`src/rtl/instruction_fetch_unit.sv`:
```
// Fetch front end: owns the PC, fetches over req/ack, hands words to decode.
// Optional IFU_PERF_CNT_EN adds instrCount/stallCount outputs.
module instruction_fetch_unit #(
    parameter logic [31:0] RESET_PC = 32'h0000_0000
) (
    input  logic        clock,
    input  logic        reset_n,
    output logic        imemReq,
    output logic [31:0] imemAddr,
    input  logic        imemAck,
    input  logic [31:0] imemData,
    output logic        instrValid,
    input  logic        instrReady,
    output logic [31:0] instr,
    output logic [5:0]  controlOpcode,
    output logic [5:0]  lowerOpcode,
    output logic [31:0] pcOut,
    output logic [31:0] pcPlus4,
    input  logic        jumpF,
    input  logic        jumpRF,
    input  logic        branchF,
    input  logic        branchTaken,
    input  logic [31:0] branchOffset,
    input  logic [25:0] jumpTarget,
`ifdef IFU_PERF_CNT_EN
    input  logic [31:0] jumpRegValue,
    output logic [31:0] instrCount,
    output logic [31:0] stallCount
`else
    input  logic [31:0] jumpRegValue
`endif
);

    typedef enum logic [1:0] {
        IDLE,
        REQ,
        HOLD
    } stateType;

    stateType    state;
    stateType    nextState;
    logic [31:0] pc;
    logic [31:0] nextPc;
    logic        accept;
    logic        reqQ;
    logic        validQ;

    assign accept = (state == HOLD) && instrReady;

    always_comb begin
        nextState = state;
        unique case (state)
            IDLE: nextState = REQ;
            REQ: if (imemAck) nextState = HOLD;
            HOLD: if (instrReady) nextState = REQ;
            default: nextState = IDLE;
        endcase
    end

    // Low PC bits forced to zero on every redirect so fetches stay aligned
    always_comb begin
        nextPc = pcPlus4;
        if (jumpRF) begin
            nextPc = {jumpRegValue[31:2], 2'b00};
        end else if (jumpF) begin
            nextPc = {pcPlus4[31:28], jumpTarget, 2'b00};
        end else if (branchF && branchTaken) begin
            nextPc = pcPlus4 + {branchOffset[29:0], 2'b00};
        end
    end

    always_ff @(posedge clock or negedge reset_n) begin
        if (!reset_n) begin
            state  <= IDLE;
            pc     <= RESET_PC;
            instr  <= 32'h0;
            reqQ   <= 1'b0;
            validQ <= 1'b0;
        end else begin
            state  <= nextState;
            reqQ   <= (nextState == REQ);
            validQ <= (nextState == HOLD);
            if ((state == REQ) && imemAck) begin
                instr <= imemData;
            end
            if (accept) begin
                pc <= nextPc;
            end
        end
    end

    assign imemReq       = reqQ;
    assign instrValid    = validQ;
    assign imemAddr      = pc;
    assign pcOut         = pc;
    assign pcPlus4       = pc + 32'd4;
    assign controlOpcode = instr[31:26];
    assign lowerOpcode   = instr[5:0];

`ifdef IFU_PERF_CNT_EN
    logic stallCycle;

    assign stallCycle = ((state == REQ) && !imemAck)
                     || ((state == HOLD) && !instrReady);

    always_ff @(posedge clock or negedge reset_n) begin
        if (!reset_n) begin
            instrCount <= 32'h0;
            stallCount <= 32'h0;
        end else begin
            if (accept) begin
                instrCount <= instrCount + 32'd1;
            end
            if (stallCycle) begin
                stallCount <= stallCount + 32'd1;
            end
        end
    end
`endif

endmodule

```
`config.mk`:
```
export PLATFORM = asap7
export DESIGN_NAME = instruction_fetch_unit
export DESIGN_NICKNAME = d
export VERILOG_FILES = /design/src/rtl/instruction_fetch_unit.sv
export SDC_FILE = /design/constraint.sdc
export NUM_CORES = 1
export LEC_CHECK = 0
export BUFFER_PORTS_ARGS = -buffer_cell BUFx3_ASAP7_75t_R
export CAP_MARGIN = 20
export CORE_MARGIN = 0.75
export CORE_UTILIZATION = 45
export CORNER = WC
export DETAILED_ROUTE_END_ITERATION = 7
export PLACE_DENSITY = 0.79
export REMOVE_ABC_BUFFERS = 1
export SKIP_LAST_GASP = 1
export SYNTH_ARGS = -nofsm -noshare
export SYNTH_HDL_FRONTEND = slang
export SYNTH_SLANG_ARGS = --single-unit
```
`constraint.sdc`:
```
# times in ps, capacitances in fF
create_clock -name clock -period 1570 [get_ports clock]
set_clock_uncertainty 20 [all_clocks]
set_input_delay 78.5 -clock clock [delete_from_list [all_inputs] [get_ports clock]]
set_output_delay 78.5 -clock clock [all_outputs]
set_load 2 [all_outputs]
```
==> metrics.csv, run 1 <==
metric,value,unit
final WL,3.03,mm
shortest period the worst path allows,970,ps
share of layout cells above drive strength 1,0.480,
relative slew slack,0.226,
Post-CTS Setup Bufs,0,
Initial Util,0.459,
most numerous cell in the Yosys netlist,AO21x1,
Cells after DPL,1307,
Setup-failing EPs final,0,
area delta synth->final,21.7,%
Leak Pwr,1470,nW
Final ANT Viol Nets,0,
synth warn,1,
Worst-Margin Slew,248,ps
CTS buffer count,9,
Critical Path End Type,register,
WP data required,1618,ps
PortBufs,261,
Clock transition at path regs,39,ps
Clock Tree Root,BUFx4,
Hold WC Path Type,input pin to register,
initial DRC count,248,
Yosys top cell by area,DFFASRHQNx1,
Max-cap violations,0,
Final nets,1368,
# clock sinks,64,
CTS tree,built,
Vias/cell,7.37,
pin count of the biggest net entering global routing,61,
Final Hold Fails,0,
CP startpoint kind,register,
M2 WL,1.09,mm
ANT cells,0,
multi-input logic area,76.8,um2
Residual DRC,0,
fillers,1319,
Yosys reg bits,64,
Pre-antenna DRT Iters,4,
peak supply drop,1.51,mV
top_reg_cell synth,DFFASRHQNx1,
synth top area cells,"DFFASRHQNx1 (21%), AO21x1 (7.9%), XNOR2x2 (7.4%), BUFx2 (5.9%), NOR2x1 (4.2%)",
Peak Freq,1030,MHz
Power Density,3200,nW/um2
H-tree depth,3,
die area,304,um2
GRT Residual Overflow,0,
Setup Crit Path Kind,register to register,
later-pin clock latency in the skew report,94,ps
vias in the first global route,9149,
"Cell Area, Placed",135,um2
CORE AREA,249,um2
post-synth top area share,0.212,
Tot GR Track Use,0.118,
synth cell count leaders,"AO21x1 (103), INVx1 (97), BUFx2 (92)",
DR vias,10000,
status,completed,
wire per inst,2.24,um
RSZ-0062 raised after global routing,no,
M4 wire length,398,um
Avg Synthesized Cell Area,0.119,um2
Site Rows,58,
Syn Std Cell Area,114,um2
fin. max-slew vios,0,
first-pass GRT wire length,4.61,mm
final instance area,139,um2
clock tree buffer depth,2,
overall die height,17.4,um
HPWL after DPL,2.31,mm
GPL Wtd Cong,0.576,
Crit Path Max Fanout,13,
async set or reset register ratio after synthesis,1.00,
Ports,272,
"Seq/Total Area, Yosys",0.212,
"Distinct cells, synth",55,
Tcrit/Tclk final,0.618,
fin util,0.558,
Cells after Synth,965,
Fin Setup TNS,0,ps
Crit path arrival time,1017,ps
die span in x,17.4,um
Reg area,24.3,um2
Final Non-Filler Cells,1357,
Final Hold Slack,10.0,ps
M3 wire len,1.39,mm
-- final timing paths --
path	from	end	slack, ps	depth (start not counted)
worst max-delay path	imemAddr[2]	imemAddr[28]	600	11
worst min-delay path	jumpRegValue[22]	imemAddr[22]	10	4
worst max register to register	imemAddr[2]	imemAddr[28]	600	11
worst min register to register	imemAddr[22]	imemAddr[22]	82	1
max in group asynchronous	reset_n	instr[27]	1316	3
min in group asynchronous	reset_n	imemAddr[28]	10	2
-- cell usage in the layout (no fill, tap or decap), types with 7 or more instances in the layout --
| cell | Yosys | final |
|---|---|---|
| AND2x2 | 48 | 48 |
| AND3x1 | 34 | 34 |
| AND4x1 | 8 | 8 |
| AO21x1 | 103 | 103 |
| AO221x1 | 12 | 12 |
| AO31x2 | 11 | 11 |
| AO32x1 | 8 | 8 |
| AOI211x1 | 7 | 7 |
| AOI21x1 | 19 | 19 |
| BUFx2 | 92 | 39 |
| BUFx3 | 2 | 261 |
| BUFx4 | 1 | 9 |
| DFFASRHQNx1 | 64 | 64 |
| INVx1 | 97 | 97 |
| MAJx2 | 17 | 17 |
| NAND2x1 | 44 | 44 |
| NOR2x1 | 55 | 55 |
| NOR3x1 | 8 | 8 |
| OA211x2 | 25 | 25 |
| OA21x2 | 41 | 41 |
| OAI21x1 | 28 | 28 |
| OR2x2 | 35 | 35 |
| OR3x1 | 41 | 41 |
| OR4x1 | 18 | 18 |
| TIEHIx1 | 1 | 64 |
| XNOR2x2 | 53 | 53 |
| XOR2x2 | 17 | 17 |
-- where the power goes --
group	switching [mW]	leakage (nW)	internal (mW)	total [mW]
combinational	0.155	1280	0.172	0.328
clock	0.0176	26.5	0.0103	0.0280
sequential	0.0249	156	0.0644	0.0895
-- metrics by stage --
step / power [mW] / worst slack [ps]
5_1_grt: 0.462 / 572
3_5_place_dp: 0.415 / 610
4_1_cts: 0.445 / 607
3_3_place_gp: 0.413 / 617
2_1_floorplan: 0.323 / 658
6_report: 0.445 / 600
-- per-layer routing --
metal,global-route usage,part of all wire,vias up
M1,-,-,3744
M2,0.279,0.36,5323
M3,0.228,0.46,770
M4,0.0314,0.13,156
M5,0.0380,0.051,6
M6,0,0,6
M7,0,0,-
-- area by class of cell --
class,instances,share of cell area
Timing Repair Buffer,301,0.185
Multi-Input combinational cell,691,0.551
Inverter,99,0.0313
Tap cell,116,0.0243
Sequential cell,64,0.174
Tie cell,70,0.0220
Clock buffer,9,0.00660
Clock inverter,7,0.00492
-- sequential cells by signal, indices dropped and copies added (netlist names) --
register	flops
instr	32
imemAddr	30
state	2
-- kinds of logic after synthesis --
family / count (synthesis) / synth area share
and+or+nand+nor: 319 / 0.263
AOI/OAI and AO/OA: 281 / 0.283
buffers and inverters: 208 / 0.116
xor gates and xnor gates: 72 / 0.101
DFF: 64 / 0.212
adders and majority gates: 19 / 0.0231
other: 2 / 0.000764
-- repair_timing --
item,in CTS,in global routing
gates resized for setup,0,0
hold endpoints to repair,70,0
hold buffers,34,0
-- critical path, cell delays in order (launching register included) --
cell	delay [ps]
DFFASRHQNx1	155
OR5x1	141
OR3x2	111
OR3x1	71
XNOR2x2	69
XNOR2x2	65
OR4x1	65
OR5x1	85
AND4x1	40
OR4x1	61
NAND2x1	21
AO221x1	31
(Power assumes the default switching activity.)
==> run 2, diff against run 1 <==
- PLACE_DENSITY: 0.79 -> 0.82
- clock period: 1570 -> 790 ps (I/O delays scaled with it)
==> run 2 against run 1 <==
  * The flow now finishes with violations (negative setup slack)
  * Hold slack worse by 7.8 ps
  * Setup slack worse by 640 ps
  * Clock power up 96%
  * Cell area up 15%
  * Critical path depth up 3
  * Flip-flop and latch count unchanged
  * Die area unchanged
  * Global-route usage up 1.5 points
  * Via count up 13%
==> metrics.csv, run 2 (synthesized netlist as in run 1, its figures left out) <==
metric,value,unit,change
Hold WC Path Type,input pin to register,,unchanged
ANT cells,0,,unchanged
final instance area,160,um2,was 139 um2
Crit path arrival time,903,ps,was 1017 ps
die area,304,um2,unchanged
P_sw,427,uW,was 197 uW
Max-cap violations,0,,unchanged
PortBufs,261,,unchanged
Gate power share,0.785,,was 0.736
Final Hold Fails,0,,unchanged
Pre-antenna DRT Iters,4,,unchanged
max reg flops,32,,unchanged
CP startpoint kind,register,,unchanged
Crit path buffers/inverters,1,,was 0
Site Rows,58,,unchanged
Ports,272,,unchanged
CORE AREA,249,um2,unchanged
CTS tree,built,,unchanged
Residual DRC,0,,unchanged
"Cell Chain, Critical Path",XNOR2x2 > FAx1 > FAx1 > MAJx2 > AO31x2 > OR3x2 > BUFx3 > AOI21x1 > AO21x1 > AND4x2 > OAI21x1 > OA211x2 > OR4x1 > OA211x2,,was OR5x1 > OR3x2 > OR3x1 > XNOR2x2 > XNOR2x2 > OR4x1 > OR5x1 > AND4x1 > OR4x1 > NAND2x1 > AO221x1
CTS buffer count,9,,unchanged
WP data required,863,ps,was 1618 ps
Setup Crit Path Kind,register to register,,unchanged
RSZ-0062 raised after global routing,yes,,was no
shortest period the worst path allows,831,ps,was 970 ps
Worst-Margin Slew,255,ps,was 248 ps
HPWL after DPL,2.51,mm,was 2.31 mm
slack of the critical path,-40.9,ps,was 600 ps
pin count of the biggest net entering global routing,65,,was 61
CP peak stage delay,114,ps,was 155 ps
wire per inst,2.14,um,was 2.24 um
initial DRC count,204,,was 248
Final nets,1630,,"was 1,368"
"Cell Area, Placed",145,um2,was 135 um2
DR vias,11300,,"was 10,000"
Flop pwr share,0.160,,was 0.201
Net Sw Frac,0.427,,was 0.443
"commonest non-fill, non-tap cells in the layout","BUFx3 (289), BUFx2 (266), AO21x1 (103)",,"was BUFx3 (261), AO21x1 (103), INVx1 (97)"
Cells after DPL,1437,,"was 1,307"
M4 wire length,448,um,was 398 um
fillers,1188,,"was 1,319"
Clock Tree Root,BUFx4,,unchanged
Tcrit/Tclk final,1.05,,was 0.618
Initial Util,0.459,,unchanged
area delta synth->final,39.4,%,was 21.7%
M2 WL,1.12,mm,was 1.09 mm
failing checks,negative setup slack,,
Setup-failing EPs final,13,,was 0
Peak Freq,1200,MHz,was 1030 MHz
relative slew slack,0.203,,was 0.226
share of total power in the clock network,0.055,,was 0.063
peak supply drop,3.14,mV,was 1.51 mV
Tot GR Track Use,0.133,,was 0.118
Power Density,6260,nW/um2,was 3200 nW/um2
Vias/cell,7.00,,was 7.37
Crit Path Max Fanout,5,,was 13
M3 wire len,1.73,mm,was 1.39 mm
clock tree buffer depth,2,,unchanged
H-tree depth,3,,unchanged
Final Non-Filler Cells,1619,,"was 1,357"
"commonest non-fill, non-tap cell in the layout",BUFx3,,unchanged
later-pin clock latency in the skew report,97,ps,was 94 ps
status,finished with violations,,was completed
Leak Pwr,1800,nW,was 1470 nW
GRT Residual Overflow,0,,unchanged
Internal,571,uW,was 247 uW
Largest Register,instr,,unchanged
fin. max-slew vios,0,,unchanged
cell family with most CP delay,compound AO/OA/AOI/OAI gates,,was simple AND/OR/NAND/NOR gates
die span in x,17.4,um,unchanged
# clock sinks,64,,unchanged
Critical Path End Type,register,,unchanged
final WL,3.46,mm,was 3.03 mm
fin util,0.640,,was 0.558
first-pass GRT wire length,5.21,mm,was 4.61 mm
Clock transition at path regs,41,ps,was 39 ps
Final ANT Viol Nets,0,,unchanged
share of layout cells above drive strength 1,0.576,,was 0.480
GPL Wtd Cong,0.589,,was 0.576
highest-delay cell along the critical path,DFFASRHQNx1,,unchanged
overall die height,17.4,um,unchanged
vias in the first global route,10600,,"was 9,149"
Fin Setup TNS,-250,ps,was 0 ps
run 2: cell types whose count changed in the layout (fill, tap and decap cells not counted), moves of 2 or more:
cell    delta
INVx5      -2
OR3x2      +2
AO22x2     +2
OR3x1      -2
BUFx6f     +5
AO22x1     -2
BUFx2    +227
BUFx3     +28
run 2: repair_timing:
action | in CTS | in global routing
pin swaps | 34 | 45
cloned | 1 | 0
endpoints found under the hold margin | 97 | 14
setup endpoints to repair | 16 | 22
setup buffers | 8 | 9
hold buffers | 136 | 14
run 2: cell type report:
cell class	count	area, um2	share of cell area
timing repair buffer	562	45.6	0.286
clock buffer	9	0.919	0.00576
multi-input combinational	692	77.3	0.484
tie	70	3.06	0.0192
inverter	99	4.37	0.0274
tap	116	3.38	0.0212
sequential	64	24.3	0.152
clock inverter	7	0.685	0.00429
run 2: final timing paths:
path / from / end / slack [ps] / cells past startpoint
max in group asynchronous: reset_n / instr[15] / 644 / 5
worst max-delay path: imemAddr[3] / imemAddr[31] / -41 / 14
min in group asynchronous: reset_n / imemAddr[28] / 18 / 5
worst min register to register: instr[0] / instr[0] / 92 / 2
worst max register to register: imemAddr[3] / imemAddr[31] / -41 / 14
worst min-delay path: jumpRegValue[13] / imemAddr[13] / 2 / 5
run 2: power by group through the flow:
stage | Combinational [mW] | Sequential [mW] | Clock [mW]
after floorplan | 0.470 | 0.171 | 0
after global placement | 0.727 | 0.160 | 0
after detailed placement | 0.734 | 0.161 | 0
after CTS | 0.763 | 0.159 | 0.0559
after global routing | 0.814 | 0.163 | 0.0586
final | 0.784 | 0.160 | 0.0550
run 2: per-layer routing:
metal  vias to the layer above  track usage  share of wire
M4                         169       0.0302           0.13
M2                        5946        0.294           0.32
M6                           0            0              0
M3                         946        0.281           0.50
M7                           -            0              0
M5                           0       0.0384          0.045
M1                        4270            -              -
run 2: per-stage QoR:
stage	total power, mW	hold slack (ps)	worst slack, ps
final	0.999	2.20	-40.9
after global placement	0.887	53.6	-31.2
after CTS	0.978	0.333	-30.6
after floorplan	0.642	-8.75	-122
after detailed placement	0.895	53.9	-36.9
after global routing	1.04	0.109	-52.6
run 2: worst reg2reg max path, stage delays in order (launching register included):
cell and delay, ps:
DFFASRHQNx1 114, XNOR2x2 74, FAx1 58, FAx1 60, MAJx2 65, AO31x2 35
OR3x2 56, BUFx3 31, AOI21x1 26, AO21x1 38, AND4x2 59, OAI21x1 21
OA211x2 55, OR4x1 60, OA211x2 59
==> run 3, diff against run 2 <==
- CORE_UTILIZATION: 45 -> 40
- PLACE_DENSITY: 0.82 -> 0.75
- SKIP_LAST_GASP: 1 -> unset
==> run 3 against run 2 <==
  * The run still ends with negative setup slack unresolved
  * Die area rose by 11%
  * Combinational power up 0.5%
  * Clock-buffer cell count stayed put
  * Non-clock buffer count rose by 2
  * Cell count is 0.62% higher
  * Critical path type unchanged
  * Critical endpoint unchanged
  * Largest cell class unchanged
==> metrics.csv, run 3 (synthesized netlist as in run 1, its figures left out) <==
metric,value,unit,change
share of layout cells above drive strength 1,0.577,,was 0.576
Residual DRC,0,,unchanged
Setup Crit Path Kind,register to register,,unchanged
die area,339,um2,was 304 um2
"commonest non-fill, non-tap cells in the layout","BUFx3 (294), BUFx2 (263), AO21x1 (103)",,"was BUFx3 (289), BUFx2 (266), AO21x1 (103)"
final WL,3.50,mm,was 3.46 mm
DR vias,11300,,about the same
peak supply drop,2.49,mV,was 3.14 mV
initial DRC count,196,,was 204
Hold WC Path Type,input pin to asynchronous set/reset pin,,was input pin to register
Clock transition at path regs,42,ps,was 41 ps
fillers,1435,,"was 1,188"
M4 wire length,412,um,was 448 um
pin count of the biggest net entering global routing,47,,was 65
fin. max-slew vios,0,,unchanged
Final Hold Fails,0,,unchanged
CP peak stage delay,117,ps,was 114 ps
first-pass GRT wire length,5.32,mm,was 5.21 mm
Crit Path Max Fanout,4,,was 5
Tcrit/Tclk final,1.04,,was 1.05
Fin Setup TNS,-327,ps,was -250 ps
max reg flops,32,,unchanged
Site Rows,62,,was 58
highest-delay cell along the critical path,DFFASRHQNx1,,unchanged
Leak Pwr,1810,nW,was 1800 nW
CP startpoint kind,register,,unchanged
wire per inst,2.15,um,was 2.14 um
relative slew slack,0.213,,was 0.203
ANT cells,0,,unchanged
clock tree buffer depth,2,,unchanged
Final Non-Filler Cells,1629,,"was 1,619"
Peak Freq,1210,MHz,was 1200 MHz
PortBufs,261,,unchanged
Vias/cell,6.94,,was 7.00
H-tree depth,3,,unchanged
Worst-Margin Slew,252,ps,was 255 ps
fin util,0.567,,was 0.640
later-pin clock latency in the skew report,97,ps,about the same
CORE AREA,283,um2,was 249 um2
Power Density,6260,nW/um2,about the same
Clock Tree Root,BUFx4,,unchanged
CTS tree,built,,unchanged
Pre-antenna DRT Iters,4,,unchanged
Cells after DPL,1447,,"was 1,437"
Crit path buffers/inverters,3,,was 1
Ports,272,,unchanged
Largest Register,instr,,unchanged
slack of the critical path,-33.2,ps,was -40.9 ps
"Cell Chain, Critical Path",BUFx3 > OR4x2 > OR4x1 > BUFx2 > AND2x2 > AO32x1 > AO221x1 > AO32x1 > AO21x1 > AND4x1 > OAI21x1 > BUFx2 > AOI21x1 > OR4x1 > OA211x2,,was XNOR2x2 > FAx1 > FAx1 > MAJx2 > AO31x2 > OR3x2 > BUFx3 > AOI21x1 > AO21x1 > AND4x2 > OAI21x1 > OA211x2 > OR4x1 > OA211x2
# clock sinks,64,,unchanged
vias in the first global route,10700,,"was 10,600"
M3 wire len,1.72,mm,was 1.73 mm
"Cell Area, Placed",145,um2,about the same
GRT Residual Overflow,0,,unchanged
CTS buffer count,9,,unchanged
GPL Wtd Cong,0.602,,was 0.589
Tot GR Track Use,0.122,,was 0.133
cell family with most CP delay,compound AO/OA/AOI/OAI gates,,unchanged
shortest period the worst path allows,823,ps,was 831 ps
M2 WL,1.21,mm,was 1.12 mm
die span in x,18.4,um,was 17.4 um
Setup-failing EPs final,14,,was 13
overall die height,18.4,um,was 17.4 um
area delta synth->final,40.1,%,was 39.4%
RSZ-0062 raised after global routing,yes,,unchanged
Final nets,1632,,"was 1,630"
"commonest non-fill, non-tap cell in the layout",BUFx3,,unchanged
HPWL after DPL,2.61,mm,was 2.51 mm
Max-cap violations,0,,unchanged
Final ANT Viol Nets,0,,unchanged
final instance area,160,um2,about the same
Initial Util,0.405,,was 0.459
failing checks,negative setup slack,,unchanged
Crit path arrival time,892,ps,was 903 ps
WP data required,859,ps,was 863 ps
Critical Path End Type,register,,unchanged
status,finished with violations,,unchanged
run 3: metrics by stage:
step	power [mW]	hold WS (ps)	setup WS (ps)
after floorplan	0.642	-8.75	-122
after global placement	0.891	53.6	-27.8
after detailed placement	0.897	53.9	-35.2
after CTS	0.990	0.00142	-34.5
after global routing	1.04	0.150	-52.5
final	1.00	2.64	-33.2
run 3: timing repair:
action,in CTS,in global routing
hold buffers,145,4
pin swaps,52,37
endpoints found under the hold margin,104,3
setup endpoints to repair,18,22
setup buffers,12,6
cloned,0,1
run 3: cell type report:
cell class	count	area (um2)	area share
tie	70	3.06	0.0191
clock buffer	9	0.919	0.00573
multi-input combinational	692	77.5	0.483
sequential	64	24.3	0.151
inverter	99	4.37	0.0273
timing repair buffer	564	45.9	0.286
clock inverter	7	0.685	0.00427
tap	124	3.62	0.0226
run 3: tightest hold or removal path, delay by kind of cell:
kind / cells / cell delay [ps]
buf+inv: 4 / 132
run 3: worst paths after layout:
kind	startpoint	end	slack, ps	depth (start not counted)
worst max register to register	imemAddr[15]	imemAddr[31]	-33	15
worst min register to register	instr[0]	instr[0]	93	2
max in group asynchronous	reset_n	instr[11]	681	4
worst max-delay path	imemAddr[15]	imemAddr[31]	-33	15
worst min-delay path	reset_n	imemAddr[20]	3	4
min in group clock	jumpRegValue[7]	imemAddr[7]	4	4
run 3: report_power, final:
group	internal, mW	leakage [nW]	switching (mW)
Combinational	0.426	1630	0.361
Sequential	0.128	156	0.0317
Clock	0.0204	26.5	0.0350
Total	0.574	1810	0.427
run 3: metal layers:
metal,vias to the layer above,global-route usage,share of wire
M1,4274,-,-
M2,6010,0.271,0.35
M3,863,0.258,0.49
M4,164,0.0265,0.12
M5,2,0.0378,0.045
M6,0,0,0
M7,-,0,0
